### config.mk
export PLATFORM = asap7
export DESIGN_NAME = wasm_mem_arbiter_flat
export DESIGN_NICKNAME = d
export VERILOG_FILES = /design/src/rtl/wasm_mem_arbiter_if.sv /design/src/rtl/wasm_mem_arbiter.sv /design/src/flat_wrapper.sv
export SDC_FILE = /design/constraint.sdc
export NUM_CORES = 1
export LEC_CHECK = 0
export ABC_AREA = 1
export ABC_CLOCK_PERIOD_IN_PS = 570
export BUFFER_PORTS_ARGS = -buffer_cell BUFx2_ASAP7_75t_R
export CORE_ASPECT_RATIO = 0.7
export CORE_UTILIZATION = 50
export CORNER = TC
export CTS_BUF_LIST = BUFx2_ASAP7_75t_R BUFx4_ASAP7_75t_R BUFx8_ASAP7_75t_R
export DETAILED_ROUTE_END_ITERATION = 10
export GPL_TIMING_DRIVEN = 0
export PLACE_DENSITY = 0.82
export SYNTH_ARGS = -nofsm -noshare
export SYNTH_HDL_FRONTEND = slang
export SYNTH_SLANG_ARGS = --single-unit
### constraint.sdc
# times in ps, capacitances in fF
create_clock -name clk -period 570 [get_ports clk]
set_input_delay 171 -clock clk [delete_from_list [all_inputs] [get_ports clk]]
set_output_delay 171 -clock clk [all_outputs]
set_load 2 [all_outputs]
### src/rtl/wasm_mem_arbiter_if.sv
// Bus bundle between the CPU and debug requesters, the arbiter and wasm_memory.
// The arbiter uses the slave modport. The environment (requesters and memory) uses the master modport.
interface wasm_mem_arbiter_if #(
  parameter int DATA_W = 64
);
  logic              cpu_req_valid;
  logic              cpu_req_ready;
  logic [2:0]        cpu_req_op;
  logic [31:0]       cpu_req_addr;
  logic [DATA_W-1:0] cpu_req_wdata;
  logic              cpu_rvalid;

  logic              dbg_req_valid;
  logic              dbg_req_ready;
  logic [2:0]        dbg_req_op;
  logic [31:0]       dbg_req_addr;
  logic [DATA_W-1:0] dbg_req_wdata;
  logic              dbg_rvalid;

  logic [DATA_W-1:0] resp_rdata;
  logic              resp_err;

  logic              mem_req_valid;
  logic              mem_req_ready;
  logic [2:0]        mem_req_op;
  logic [31:0]       mem_req_addr;
  logic [DATA_W-1:0] mem_req_wdata;
  logic              mem_rvalid;
  logic [DATA_W-1:0] mem_rdata;
  logic              mem_err;

  logic              owner;
  logic              busy;

  modport slave (
    input  cpu_req_valid, cpu_req_op, cpu_req_addr, cpu_req_wdata,
    input  dbg_req_valid, dbg_req_op, dbg_req_addr, dbg_req_wdata,
    input  mem_req_ready, mem_rvalid, mem_rdata, mem_err,
    output cpu_req_ready, cpu_rvalid, dbg_req_ready, dbg_rvalid,
    output resp_rdata, resp_err,
    output mem_req_valid, mem_req_op, mem_req_addr, mem_req_wdata,
    output owner, busy
  );

  modport master (
    output cpu_req_valid, cpu_req_op, cpu_req_addr, cpu_req_wdata,
    output dbg_req_valid, dbg_req_op, dbg_req_addr, dbg_req_wdata,
    output mem_req_ready, mem_rvalid, mem_rdata, mem_err,
    input  cpu_req_ready, cpu_rvalid, dbg_req_ready, dbg_rvalid,
    input  resp_rdata, resp_err,
    input  mem_req_valid, mem_req_op, mem_req_addr, mem_req_wdata,
    input  owner, busy
  );
endinterface

### src/rtl/wasm_mem_arbiter.sv
// Two-requester (CPU / debug) arbiter in front of wasm_memory, one transaction outstanding.
// Define WASM_MEM_ARB_RR_EN for round-robin arbitration. Otherwise the CPU has fixed priority.
module wasm_mem_arbiter #(
  parameter int DATA_W = 64
) (
  input logic                clk,
  input logic                rst_n,
  wasm_mem_arbiter_if.slave  bus
);

  typedef enum logic [1:0] {IDLE, ISSUE, WAIT} state_t;

  state_t            state_reg, state_next;
  logic              accept;
  logic              complete;
  logic              grant_dbg;

  logic [2:0]        op_reg;
  logic [31:0]       addr_reg;
  logic [DATA_W-1:0] wdata_reg;
  logic [DATA_W-1:0] rdata_reg;
  logic              err_reg;
  logic              owner_reg;
  logic              cpu_rvalid_reg;
  logic              dbg_rvalid_reg;

`ifdef WASM_MEM_ARB_RR_EN
  // A value of 1 means that debug wins the next simultaneous contest.
  logic rr_ptr_reg;
  assign grant_dbg = bus.dbg_req_valid & (~bus.cpu_req_valid | rr_ptr_reg);
`else
  assign grant_dbg = bus.dbg_req_valid & ~bus.cpu_req_valid;
`endif

  always_comb begin
    state_next = state_reg;
    accept     = 1'b0;
    complete   = 1'b0;
    case (state_reg)
      IDLE: begin
        if (bus.cpu_req_valid || bus.dbg_req_valid) begin
          accept     = 1'b1;
          state_next = ISSUE;
        end
      end
      ISSUE: begin
        if (bus.mem_req_ready) state_next = WAIT;
      end
      WAIT: begin
        if (bus.mem_rvalid) begin
          complete   = 1'b1;
          state_next = IDLE;
        end
      end
      default: state_next = IDLE;
    endcase
  end

  always_ff @(posedge clk) begin
    if (!rst_n) begin
      state_reg      <= IDLE;
      op_reg         <= '0;
      addr_reg       <= '0;
      wdata_reg      <= '0;
      rdata_reg      <= '0;
      err_reg        <= 1'b0;
      owner_reg      <= 1'b0;
      cpu_rvalid_reg <= 1'b0;
      dbg_rvalid_reg <= 1'b0;
`ifdef WASM_MEM_ARB_RR_EN
      rr_ptr_reg     <= 1'b0;
`endif
    end else begin
      state_reg      <= state_next;
      cpu_rvalid_reg <= complete & ~owner_reg;
      dbg_rvalid_reg <= complete & owner_reg;
      if (accept) begin
        owner_reg <= grant_dbg;
        op_reg    <= grant_dbg ? bus.dbg_req_op    : bus.cpu_req_op;
        addr_reg  <= grant_dbg ? bus.dbg_req_addr  : bus.cpu_req_addr;
        wdata_reg <= grant_dbg ? bus.dbg_req_wdata : bus.cpu_req_wdata;
`ifdef WASM_MEM_ARB_RR_EN
        rr_ptr_reg <= ~grant_dbg;
`endif
      end
      if (complete) begin
        rdata_reg <= bus.mem_rdata;
        err_reg   <= bus.mem_err;
      end
    end
  end

  // The ready signals are gated by rst_n so that no request is acknowledged while reset is held.
  assign bus.cpu_req_ready = rst_n & accept & ~grant_dbg;
  assign bus.dbg_req_ready = rst_n & accept & grant_dbg;
  assign bus.cpu_rvalid    = cpu_rvalid_reg;
  assign bus.dbg_rvalid    = dbg_rvalid_reg;
  assign bus.resp_rdata    = rdata_reg;
  assign bus.resp_err      = err_reg;
  assign bus.mem_req_valid = (state_reg == ISSUE);
  assign bus.mem_req_op    = op_reg;
  assign bus.mem_req_addr  = addr_reg;
  assign bus.mem_req_wdata = wdata_reg;
  assign bus.owner         = owner_reg;
  assign bus.busy          = (state_reg != IDLE);

endmodule

### src/flat_wrapper.sv
// flat-port wrapper written by rule: the top's interface ports become plain ports
module wasm_mem_arbiter_flat 
#(
  parameter int DATA_W = 64
)
  (clk, rst_n, bus_cpu_req_valid, bus_cpu_req_op, bus_cpu_req_addr, bus_cpu_req_wdata, bus_dbg_req_valid, bus_dbg_req_op, bus_dbg_req_addr, bus_dbg_req_wdata, bus_mem_req_ready, bus_mem_rvalid, bus_mem_rdata, bus_mem_err, bus_cpu_req_ready, bus_cpu_rvalid, bus_dbg_req_ready, bus_dbg_rvalid, bus_resp_rdata, bus_resp_err, bus_mem_req_valid, bus_mem_req_op, bus_mem_req_addr, bus_mem_req_wdata, bus_owner, bus_busy);
  wasm_mem_arbiter_if #(.DATA_W(DATA_W)) bus_i ();
  input logic clk;
  input logic rst_n;
  input wire logic [$bits(bus_i.cpu_req_valid)-1:0] bus_cpu_req_valid;
  input wire logic [$bits(bus_i.cpu_req_op)-1:0] bus_cpu_req_op;
  input wire logic [$bits(bus_i.cpu_req_addr)-1:0] bus_cpu_req_addr;
  input wire logic [$bits(bus_i.cpu_req_wdata)-1:0] bus_cpu_req_wdata;
  input wire logic [$bits(bus_i.dbg_req_valid)-1:0] bus_dbg_req_valid;
  input wire logic [$bits(bus_i.dbg_req_op)-1:0] bus_dbg_req_op;
  input wire logic [$bits(bus_i.dbg_req_addr)-1:0] bus_dbg_req_addr;
  input wire logic [$bits(bus_i.dbg_req_wdata)-1:0] bus_dbg_req_wdata;
  input wire logic [$bits(bus_i.mem_req_ready)-1:0] bus_mem_req_ready;
  input wire logic [$bits(bus_i.mem_rvalid)-1:0] bus_mem_rvalid;
  input wire logic [$bits(bus_i.mem_rdata)-1:0] bus_mem_rdata;
  input wire logic [$bits(bus_i.mem_err)-1:0] bus_mem_err;
  output wire logic [$bits(bus_i.cpu_req_ready)-1:0] bus_cpu_req_ready;
  output wire logic [$bits(bus_i.cpu_rvalid)-1:0] bus_cpu_rvalid;
  output wire logic [$bits(bus_i.dbg_req_ready)-1:0] bus_dbg_req_ready;
  output wire logic [$bits(bus_i.dbg_rvalid)-1:0] bus_dbg_rvalid;
  output wire logic [$bits(bus_i.resp_rdata)-1:0] bus_resp_rdata;
  output wire logic [$bits(bus_i.resp_err)-1:0] bus_resp_err;
  output wire logic [$bits(bus_i.mem_req_valid)-1:0] bus_mem_req_valid;
  output wire logic [$bits(bus_i.mem_req_op)-1:0] bus_mem_req_op;
  output wire logic [$bits(bus_i.mem_req_addr)-1:0] bus_mem_req_addr;
  output wire logic [$bits(bus_i.mem_req_wdata)-1:0] bus_mem_req_wdata;
  output wire logic [$bits(bus_i.owner)-1:0] bus_owner;
  output wire logic [$bits(bus_i.busy)-1:0] bus_busy;
  assign bus_i.cpu_req_valid = bus_cpu_req_valid;
  assign bus_i.cpu_req_op = bus_cpu_req_op;
  assign bus_i.cpu_req_addr = bus_cpu_req_addr;
  assign bus_i.cpu_req_wdata = bus_cpu_req_wdata;
  assign bus_i.dbg_req_valid = bus_dbg_req_valid;
  assign bus_i.dbg_req_op = bus_dbg_req_op;
  assign bus_i.dbg_req_addr = bus_dbg_req_addr;
  assign bus_i.dbg_req_wdata = bus_dbg_req_wdata;
  assign bus_i.mem_req_ready = bus_mem_req_ready;
  assign bus_i.mem_rvalid = bus_mem_rvalid;
  assign bus_i.mem_rdata = bus_mem_rdata;
  assign bus_i.mem_err = bus_mem_err;
  assign bus_cpu_req_ready = bus_i.cpu_req_ready;
  assign bus_cpu_rvalid = bus_i.cpu_rvalid;
  assign bus_dbg_req_ready = bus_i.dbg_req_ready;
  assign bus_dbg_rvalid = bus_i.dbg_rvalid;
  assign bus_resp_rdata = bus_i.resp_rdata;
  assign bus_resp_err = bus_i.resp_err;
  assign bus_mem_req_valid = bus_i.mem_req_valid;
  assign bus_mem_req_op = bus_i.mem_req_op;
  assign bus_mem_req_addr = bus_i.mem_req_addr;
  assign bus_mem_req_wdata = bus_i.mem_req_wdata;
  assign bus_owner = bus_i.owner;
  assign bus_busy = bus_i.busy;
  wasm_mem_arbiter #(.DATA_W(DATA_W)) u_core (.clk(clk), .rst_n(rst_n), .bus(bus_i));
endmodule
## Yosys cells after proc, flatten, opt, wreduce, memory -nomap -nowiden

Index checks and enable logic that the tools add are counted.

| storage, ports and cells | value |
|---|---|
| flip-flop bits (word level) | 169 |
| input port bits | 269 |
| output and inout bits | 171 |

| operators by class | value |
|---|---|
| eq/ne operators | 5 |
| multiplexer cells | 11 |
| bitwise operators | 9 |
| reductions and logical operators | 4 |

Operator list:

| cell | number |
|---|---|
| $mux W64 | 1 |
| $mux W32 | 1 |
| $and A1 B1 Y1 | 6 |
| $mux W2 | 3 |
| $pmux W2 S3 | 1 |
| $mux W1 | 4 |
| $ne A2 B2 Y1 const B | 2 |
| $mux W3 | 1 |
| $not A1 Y1 | 3 |
| $reduce_and A3 Y1 | 1 |
| $eq A2 B1 Y1 const B | 1 |
| $eq A2 B2 Y1 const B | 1 |
| $logic_not A2 Y1 | 1 |
| $ne A2 B1 Y1 const B | 1 |
| $reduce_bool A2 Y1 | 1 |
| $logic_or A1 B1 Y1 | 1 |

## Depth between registers and ports, before layout

Gate-level depths: netlist (run 1).

| logic depth | value |
|---|---|
| depth in word-level cells | 5 |
| depth in mapped cells | 6 |
| gate-level depth less buffers | 5 |

## Worst setup path before layout (run 1)

OpenSTA, ideal clock, no wires.

| timing | value |
|---|---|
| path kind | input port to output port |
| start | in bus_dbg_req_valid |
| end | out bus_cpu_req_ready |
| arrival | 305.2 ps |
| data required time | 399.0 ps |
| setup slack | 93.8 ps |
| stages on the path | 5 |
| path buffers | 2 |
| cells stage by stage | BUFx3 > AND2x2 > INVx2 > BUFx3 > AND3x1 |

| between the ends | value |
|---|---|
| longest elaborated chain between the ends | 5 |
| elaborated cells on any way between the ends | 7 |
| classes of those cells | 2 x mux; 4 x bitwise; 1 x reduce/logical |

Ends and longest elaborated chain:

| what | line | source |
|---|---|---|
| start, declared | flat_wrapper.sv:14 | `input wire logic [$bits(bus_i.dbg_req_valid)-1:0] bus_dbg_req_valid;` |
| $logic_or A1 B1 Y1 | wasm_mem_arbiter.sv:41 | `if (bus.cpu_req_valid \|\| bus.dbg_req_valid) begin` |
| $mux W1 | wasm_mem_arbiter.sv:41 |  |
| $mux W1 | wasm_mem_arbiter.sv:39 | `case (state_reg)` |
| $and A1 B1 Y1 | wasm_mem_arbiter.sv:94 | `assign bus.cpu_req_ready = rst_n & accept & ~grant_dbg;` |
| $and A1 B1 Y1 (*) | wasm_mem_arbiter.sv:94 |  |
| end, declared | flat_wrapper.sv:22 | `output wire logic [$bits(bus_i.cpu_req_ready)-1:0] bus_cpu_req_ready;` |

Mark *: on every way between the ends. The rest lies on a longest branch, timed or not.

## Final worst setup path (run 1)

Same ends and word-level chain as after synthesis.

==> run metrics, run 1 <==
status=completed; final RePlAce weighted congestion=0.603; Rows=51; mean post-synth cell area=0.122 um2; top-count cell post-synth=INVx1; crit path DAT=376 ps; port buffer count=between 400 and 500; Initial Utilization=50.9%; Post-CTS Setup Bufs=0; dpl cells=between 1,500 and 2,000; vias in the first global route=11,100; unique cell type count in the Yosys netlist=20; Power per Cell Area=approximately 5300 nW/um2; worst slew pin tran=around 80 ps; antenna diode count=0; post-synthesis register bit count=169; Clock Skew=4.14 ps; Die ar.=~350 um2; I/O pins=440; area share of the largest cell type after synthesis=35.3%; Critical Path Slowest Stage Cell=BUFx3; Max clock buf depth=2; fin crit period=547 ps; final setup fails=0; total congestion overflow=0; fin worst setup slack=between 20 and 25 ps; final hold vios=0; Tcrit/Tclk final=95.9%; Synth Flop Type=DFFHQNx1; WL/cell=2.22 um; hold buffers post-CTS=0; worst hold path type=reg -> reg; syn nets=1,413; synth warn=1; ranking of synthesized cells by area=DFFHQNx1, AOI21x1, NAND2x1; leading area contributor after synthesis=DFFHQNx1; layout cell share with drive strength beyond 1=a little under 40%; hpwl dp=between 3000 and 4000 um; CTS tree=done; largest net degree at the start of global routing=18; via-per-instance ratio=6.65; Peak supply drop=between 1500 and 2000 uV; Final Max Tran Viols=0; die width=around 22 um; DRT Wirelength=around 3800 um; Num CTS Buffers=17; cell count after synthesis=1,144; Worst-path clk slew=21 ps; Max FO, Critical Path=10; top post-synthesis cells by count=INVx1, DFFHQNx1, NAND2x1; fmax=approximately 1800 MHz; M3 wire length=1580 um; Detailed Route Iter0 Violations=189; post-CTS resize count=0; M2 WL=roughly 1300 um; Worst-Skew Late Latency=approximately 79 ps; Relative slew margins=74.9%; CP required=399 ps; CTS H-tree lvls=4; P&R area growth vs syn=29.3%; Core Box Area=274 um2; cell family with most CP delay=buffers and inverters; Async SR Flop Fraction=0%; vias=11,400; Mapped Area=140 um2; cells along the critical path=BUFx2, BUFx3, AND2x2, INVx2, BUFx3, AND3x1, BUFx2; Layout Cells excl Fill=1,716; Root Driver=BUFx4; crit path kind=in -> out; Detail Route Antenna Nets=0; leakage dissipation=153 nW; buffer and inverter count on the worst path=5; RSZ-0062 raised after global routing=no; GRT Util Overall=a little over an eighth; Crit path largest cell delay=40 ps; CP startpoint kind=input port; fin nets=1,870; DRT Pass-1 Iters=4; Chip Height=16.0 um; DR DRC count=0; Sinks on Clock Net=169; Max-Cap Viols=0; sequential-to-total area share from yosys stat=35.3%; CP endpoint kind=output port; first-pass GRT wire length=5860 um; setup TNS=0 ps; M4 routed WL=around 650 um; Setup WS pre-CTS=between 20 and 25 ps
[path summary, 6_finish.rpt]
| kind | endpoint | cells past startpoint | slack (ps) | start |
|---|---|---|---|---|
| max | bus_cpu_req_ready | 7 | 23 | bus_dbg_req_valid |
| min | u_core.bus.cpu_rvalid | 1 | 52 | u_core.bus.owner |
| max reg2reg | u_core.bus.resp_rdata[52] | 6 | 321 | u_core.state_reg[0] |
| min reg2reg | u_core.bus.cpu_rvalid | 1 | 52 | u_core.bus.owner |
[per-layer routing]
metal	share of wire [%]	track usage (%)
M4	17	9.06
M6	0.18	0.233
M2	34	27.4
M5	7.2	5.59
M7	0	0
M3	42	22.9
[kinds of logic (layout without fill, tap and decap cells)]
| logic type | Yosys count | after routing | synth area share, % |
|---|---|---|---|
| flip-flops | 169 | 169 | 35.3 |
| AO/OA/AOI/OAI | 331 | 331 | 26.3 |
| buffers and inverters | 266 | 736 | 12.0 |
| AND/OR/NAND/NOR | 378 | 378 | 26.4 |
[final cells by class]
type / instances / area, um2
inverter: 174 / 7.70
clock buffer: 18 / 2.97
timing repair buffer: 438 / 31.9
sequential: 169 / 49.3
tap: 102 / 2.97
multi-input combinational: 709 / 73.6
buffer: 92 / 9.10
clock inverter: 14 / 3.00
fill: 1480 / 93.9
[per-stage QoR]
| stage | instance area [um2] | utilization (%) | power, mW | hold WS [ps] |
|---|---|---|---|---|
| finish | 181 | 65.8 | 0.959 | 51.6 |
| global route | 181 | 65.8 | 0.986 | 57.7 |
| detailed placement | 175 | 63.6 | 0.703 | 57.7 |
| floorplan | 140 | - | 0.614 | 54.3 |
| global placement | 175 | 63.6 | 0.700 | 57.3 |
| CTS | 181 | 65.8 | 0.962 | 52.9 |
[placed cells by master (no fill, tap or decap), types with 4 or more instances in the layout]
cell / n
BUFx2: 501
AOI21x1: 166
NOR2x1: 39
INVx1: 171
OAI21x1: 99
AND3x1: 105
BUFx12f: 8
BUFx8: 16
BUFx4f: 9
NAND2x1: 167
AO21x1: 65
DFFHQNx1: 169
NOR2x2: 64
BUFx3: 8
BUFx6f: 5
CKINVDCx5p33: 4
[power breakdown]
part | switching (mW) | leakage, nW | internal [mW]
sequential | 0.00864 | 37.8 | 0.389
combinational | 0.172 | 109 | 0.118
clock | 0.155 | 6.01 | 0.116
total | 0.335 | 153 | 0.624
Power figures use the tool's default switching activity.
==> run 2: changes to the inputs <==
Settings changed: PLACE_DENSITY 0.82 to 0.8.
==> run 2 against run 1 <==
Effect of this change: clock power decreased by 3%; critical endpoint unchanged; via count increased by 0.78%; sequential cell count unchanged; largest cell class unchanged.
==> run metrics, run 2 (synthesized netlist as in run 1, its figures left out) <==
status=completed; Max clock buf depth=2 (unchanged); Peak supply drop=2660 uV (+43%); Max-Cap Viols=0 (unchanged); Clock Skew=3.59 ps (-0.553 ps); Root Driver=BUFx4; vias in the first global route=11,100 (-0.22%); area of the multi-input gates=73.6 um2 (unchanged); switching share of power=34.8% (-0.19 points); DR DRC count=0 (unchanged); layout cell share with drive strength beyond 1=39.2% (unchanged); Max FO, Critical Path=10 (unchanged); setup TNS=0 ps (unchanged); Setup WS pre-CTS=19.1 ps (-2.50 ps); leakage dissipation=153 nW (-0.23%); clock power share=27.6% (-0.7 points); total congestion overflow=0 (unchanged); hpwl dp=3110 um (-0.35%); GRT Util Overall=13.1% (-0.031 points); WL/cell=2.22 um (about the same); Worst-Skew Late Latency=80 ps (about the same); first-pass GRT wire length=5840 um (-0.39%); area post-placement=175 um2 (unchanged); CTS H-tree lvls=4 (unchanged); Num CTS Buffers=17 (unchanged); fillers=1,496 (+1.1%); Detailed Route Iter0 Violations=151 (-20%); RSZ-0062 raised after global routing=no; Sinks on Clock Net=169 (unchanged); port buffer count=438 (unchanged); CP endpoint kind=output port; Final Max Tran Viols=0 (unchanged); I/O pins=440 (unchanged); most frequent cells in the layout=BUFx2, INVx1, DFFHQNx1; Power per Cell Area=5290 nW/um2 (-0.48%); final hold vios=0 (unchanged); fmax=1810 MHz (-1.1%); worst hold path type=reg -> reg; vias=11,500 (+0.78%); via-per-instance ratio=6.70 (+0.78%); CP required=399 ps (about the same); antenna diode count=0 (unchanged); Worst-path clk slew=19 ps (-2 ps); Detail Route Antenna Nets=0 (unchanged); area of all placed cells without fillers=180 um2 (-0.44%); Rows=51 (unchanged); DRT Pass-1 Iters=4 (unchanged); die width=22.0 um (unchanged); CP startpoint kind=input port; final RePlAce weighted congestion=0.608 (+0.85%); crit path DAT=382 ps (+6 ps); fin crit period=553 ps (+5.86 ps); Relative slew margins=76.1% (+1.2 points); largest net degree at the start of global routing=17 (-1); Pint=0.620 mW (-0.63%); DRT Wirelength=3810 um (about the same); worst slew pin tran=76.4 ps (-3.90 ps); post-CTS resize count=0 (unchanged); Sequential Area=49.3 um2 (unchanged); CTS tree=done; Tcrit/Tclk final=97.0% (+1.0 points); Seq pwr share=41.9% (+0.4 points); P&R area growth vs syn=28.7%; Core Box Area=274 um2 (unchanged); Initial Utilization=50.9% (unchanged); logic gate share of total power=30.5% (+0.3 points); Die ar.=351 um2 (unchanged); Post-CTS Setup Bufs=0 (unchanged); Total Power=0.950 mW (-0.92%); crit path kind=in -> out; fin nets=1,870 (unchanged); final setup fails=0 (unchanged); most common library cell in the layout ignoring fill and taps=BUFx2; hold buffers post-CTS=0 (unchanged); Chip Height=16.0 um (unchanged); P_sw=0.330 mW (-1.5%); fin worst setup slack=17.3 ps (-5.86 ps)
run 2: final cells by class:
class	count	share of cell area, %
plain buffers	92	5.06
clock buffers	17	1.61
clock inverters	15	1.27
inverters	174	4.28
multi-input cells	709	40.9
flip-flops and latches	169	27.4
well taps	102	1.66
repair buffers	438	17.8
run 2: metrics by stage:
step / hold slack, ps / cells / util [%]
floorplan: 54.3 / 1144 / -
global placement: 57.0 / 1684 / 63.6
detailed placement: 57.3 / 1684 / 63.6
CTS: 57.2 / 1716 / 65.5
global route: 58.4 / 1716 / 65.5
finish: 56.8 / 1716 / 65.5
run 2: power by group through the flow:
| stage | Combinational, mW | Clock, mW | Sequential [mW] |
|---|---|---|---|
| 6_report | 0.290 | 0.262 | 0.398 |
| 5_1_grt | 0.303 | 0.274 | 0.399 |
| 4_1_cts | 0.291 | 0.264 | 0.398 |
| 3_5_place_dp | 0.290 | 0 | 0.412 |
| 3_3_place_gp | 0.288 | 0 | 0.412 |
| 2_1_floorplan | 0.202 | 0 | 0.411 |
run 2: layer usage:
metal | track usage [%] | wire [um] | part of all wire (%) | vias to the layer above
M1 | - | - | - | 4528
M2 | 27.6 | 1320 | 35 | 5860
M3 | 22.3 | 1550 | 41 | 840
M4 | 9.01 | 634 | 17 | 255
M5 | 5.91 | 285 | 7.5 | 10
M6 | 0.286 | 16 | 0.42 | 2
M7 | 0 | 0 | 0 | -
run 2: worst max-delay path, stage by stage:
cell and delay [ps]:
BUFx2 18, BUFx3 29, AND2x2 32, INVx2 29
BUFx3 42, AND3x1 33, BUFx2 23
run 2: worst paths after layout:
check	start	end	slack, ps	depth (start not counted)
setup / recovery	bus_dbg_req_valid	bus_cpu_req_ready	17	7
setup reg to reg	u_core.state_reg[0]	u_core.bus.resp_rdata[25]	325	6
hold reg to reg	u_core.bus.owner	u_core.bus.cpu_rvalid	57	1
hold / removal	u_core.bus.owner	u_core.bus.cpu_rvalid	57	1
==> run 3: changes to the inputs <==
Settings changed: CAP_MARGIN set to 30, CORE_ASPECT_RATIO 0.7 to unset.
==> run 3 against run 2 <==
Effect of this change: clock skew rose by 0.40 ps; sequential power barely moved; first-iteration DRC count rose by 17%; setup slack improved by 6.6 ps; total power rose by 0.40%; die area fell by 0.30%; fmax rose by 1.2%; hold slack got worse by 5.2 ps; critical path depth did not move; critical endpoint unchanged.
==> run metrics, run 3 (synthesized netlist as in run 1, its figures left out) <==
status=completed; fillers=1,572 (+5.1%); Final Max Tran Viols=0 (unchanged); die width=18.7 um (-15%); CP endpoint kind=output port; hpwl dp=3080 um (-1.2%); Max clock buf depth=2 (unchanged); first-pass GRT wire length=5670 um (-2.9%); I/O pins=440 (unchanged); Max-Cap Viols=0 (unchanged); fin nets=1,870 (unchanged); Sequential Area=49.3 um2 (unchanged); post-CTS resize count=0 (unchanged); most common library cell in the layout ignoring fill and taps=BUFx2; Sinks on Clock Net=169 (unchanged); CP required=399 ps (about the same); DRT Pass-1 Iters=4 (unchanged); Root Driver=BUFx4; RSZ-0062 raised after global routing=no; Worst-Skew Late Latency=78 ps (about the same); Final Util=65.8% (+0.34 points); most frequent cells in the layout=BUFx2, INVx1, DFFHQNx1; crit path DAT=375 ps (-7 ps); port buffer count=438 (unchanged); DRT Wirelength=3780 um (-0.92%); Num CTS Buffers=17 (unchanged); M2 WL=1240 um (-5.9%); Worst-path clk slew=20 ps (about the same); final hold vios=0 (unchanged); CP startpoint kind=input port; crit path kind=in -> out; Die ar.=350 um2 (-0.30%); layout cell share with drive strength beyond 1=39.1% (about the same); total congestion overflow=0 (unchanged); fin crit period=546 ps (-6.58 ps); Peak supply drop=2350 uV (-11%); via-per-instance ratio=6.53 (-2.4%); antenna diode count=0 (unchanged); Max FO, Critical Path=10 (unchanged); Chip Height=18.7 um (+17%); GRT Util Overall=12.9% (-0.22 points); setup TNS=0 ps (unchanged); CTS H-tree lvls=4 (unchanged); WL/cell=2.18 um (-2.0%); hold buffers post-CTS=0 (unchanged); largest net degree at the start of global routing=17 (unchanged); final RePlAce weighted congestion=0.605 (-0.64%); flop2flop setup slack=322 ps (-3 ps); M3 wire length=1630 um (+4.8%); Relative slew margins=76.6% (+0.46 points); vias=11,300 (-1.4%); Clock Skew=3.99 ps (+0.403 ps); Detailed Route Iter0 Violations=176 (+17%); DR DRC count=0 (unchanged); Post-CTS Setup Bufs=0 (unchanged); Core Box Area=274 um2 (-0.16%); Detail Route Antenna Nets=0 (unchanged); vias in the first global route=11,200 (+1.2%); final setup fails=0 (unchanged); leakage dissipation=153 nW (+0.11%); worst hold path type=reg -> reg; P&R area growth vs syn=29.2%; Tcrit/Tclk final=95.8% (-1.2 points); worst slew pin tran=74.9 ps (-1.48 ps); Rows=61 (+20%); area of the multi-input gates=73.6 um2 (unchanged); fmax=1830 MHz (+1.2%); M4 routed WL=632 um (-0.32%); CTS tree=done; Initial Utilization=51.0% (+0.084 points); Power per Cell Area=5290 nW/um2 (about the same)
## run 3: per-layer routing
metal | up-vias | global-route usage, % | part of all wire (%)
M1 | 4527 | - | -
M2 | 5707 | 26.3 | 33
M3 | 850 | 23.9 | 43
M4 | 254 | 7.98 | 17
M5 | 0 | 5.53 | 7.2
M6 | 0 | 0 | 0
M7 | - | 0 | 0
## run 3: path summary, 6_finish.rpt
check | start | to | depth (start not counted)
min | u_core.bus.owner | u_core.bus.cpu_rvalid | 1
max reg2reg | u_core.state_reg[0] | u_core.bus.resp_rdata[60] | 6
max | bus_dbg_req_valid | bus_cpu_req_ready | 7
min reg2reg | u_core.bus.owner | u_core.bus.cpu_rvalid | 1
## run 3: worst max-delay path, stage by stage
cell and delay [ps]:
BUFx2 18, BUFx3 29, AND2x2 33, INVx2 26, BUFx3 40, AND3x1 32, BUFx2 22
## run 3: layout make-up
cell class	instances	area share (%)
Multi-Input combinational cell	709	40.8
Sequential cell	169	27.3
Timing Repair Buffer	438	17.7
Clock buffer	18	1.71
Clock inverter	13	1.20
Inverter	174	4.27
Tap cell	122	1.97
Buffer	92	5.04
## run 3: through the flow
step	hold slack (ps)	cell area, um2	setup slack (ps)	power [mW]	std cells
floorplan	54.3	140	93.8	0.614	1144
global placement	55.7	175	23.0	0.700	1704
detailed placement	56.4	175	22.5	0.703	1704
CTS	51.6	180	22.2	0.958	1735
global route	54.1	180	17.2	0.980	1735
finish	51.6	180	23.9	0.954	1735
## run 3: power breakdown
group          switching (mW)  leakage, nW  internal (mW)
Clock                   0.149         5.82          0.117
Sequential            0.00853         37.8          0.389
Combinational           0.171          109          0.118
Total                   0.329          153          0.625
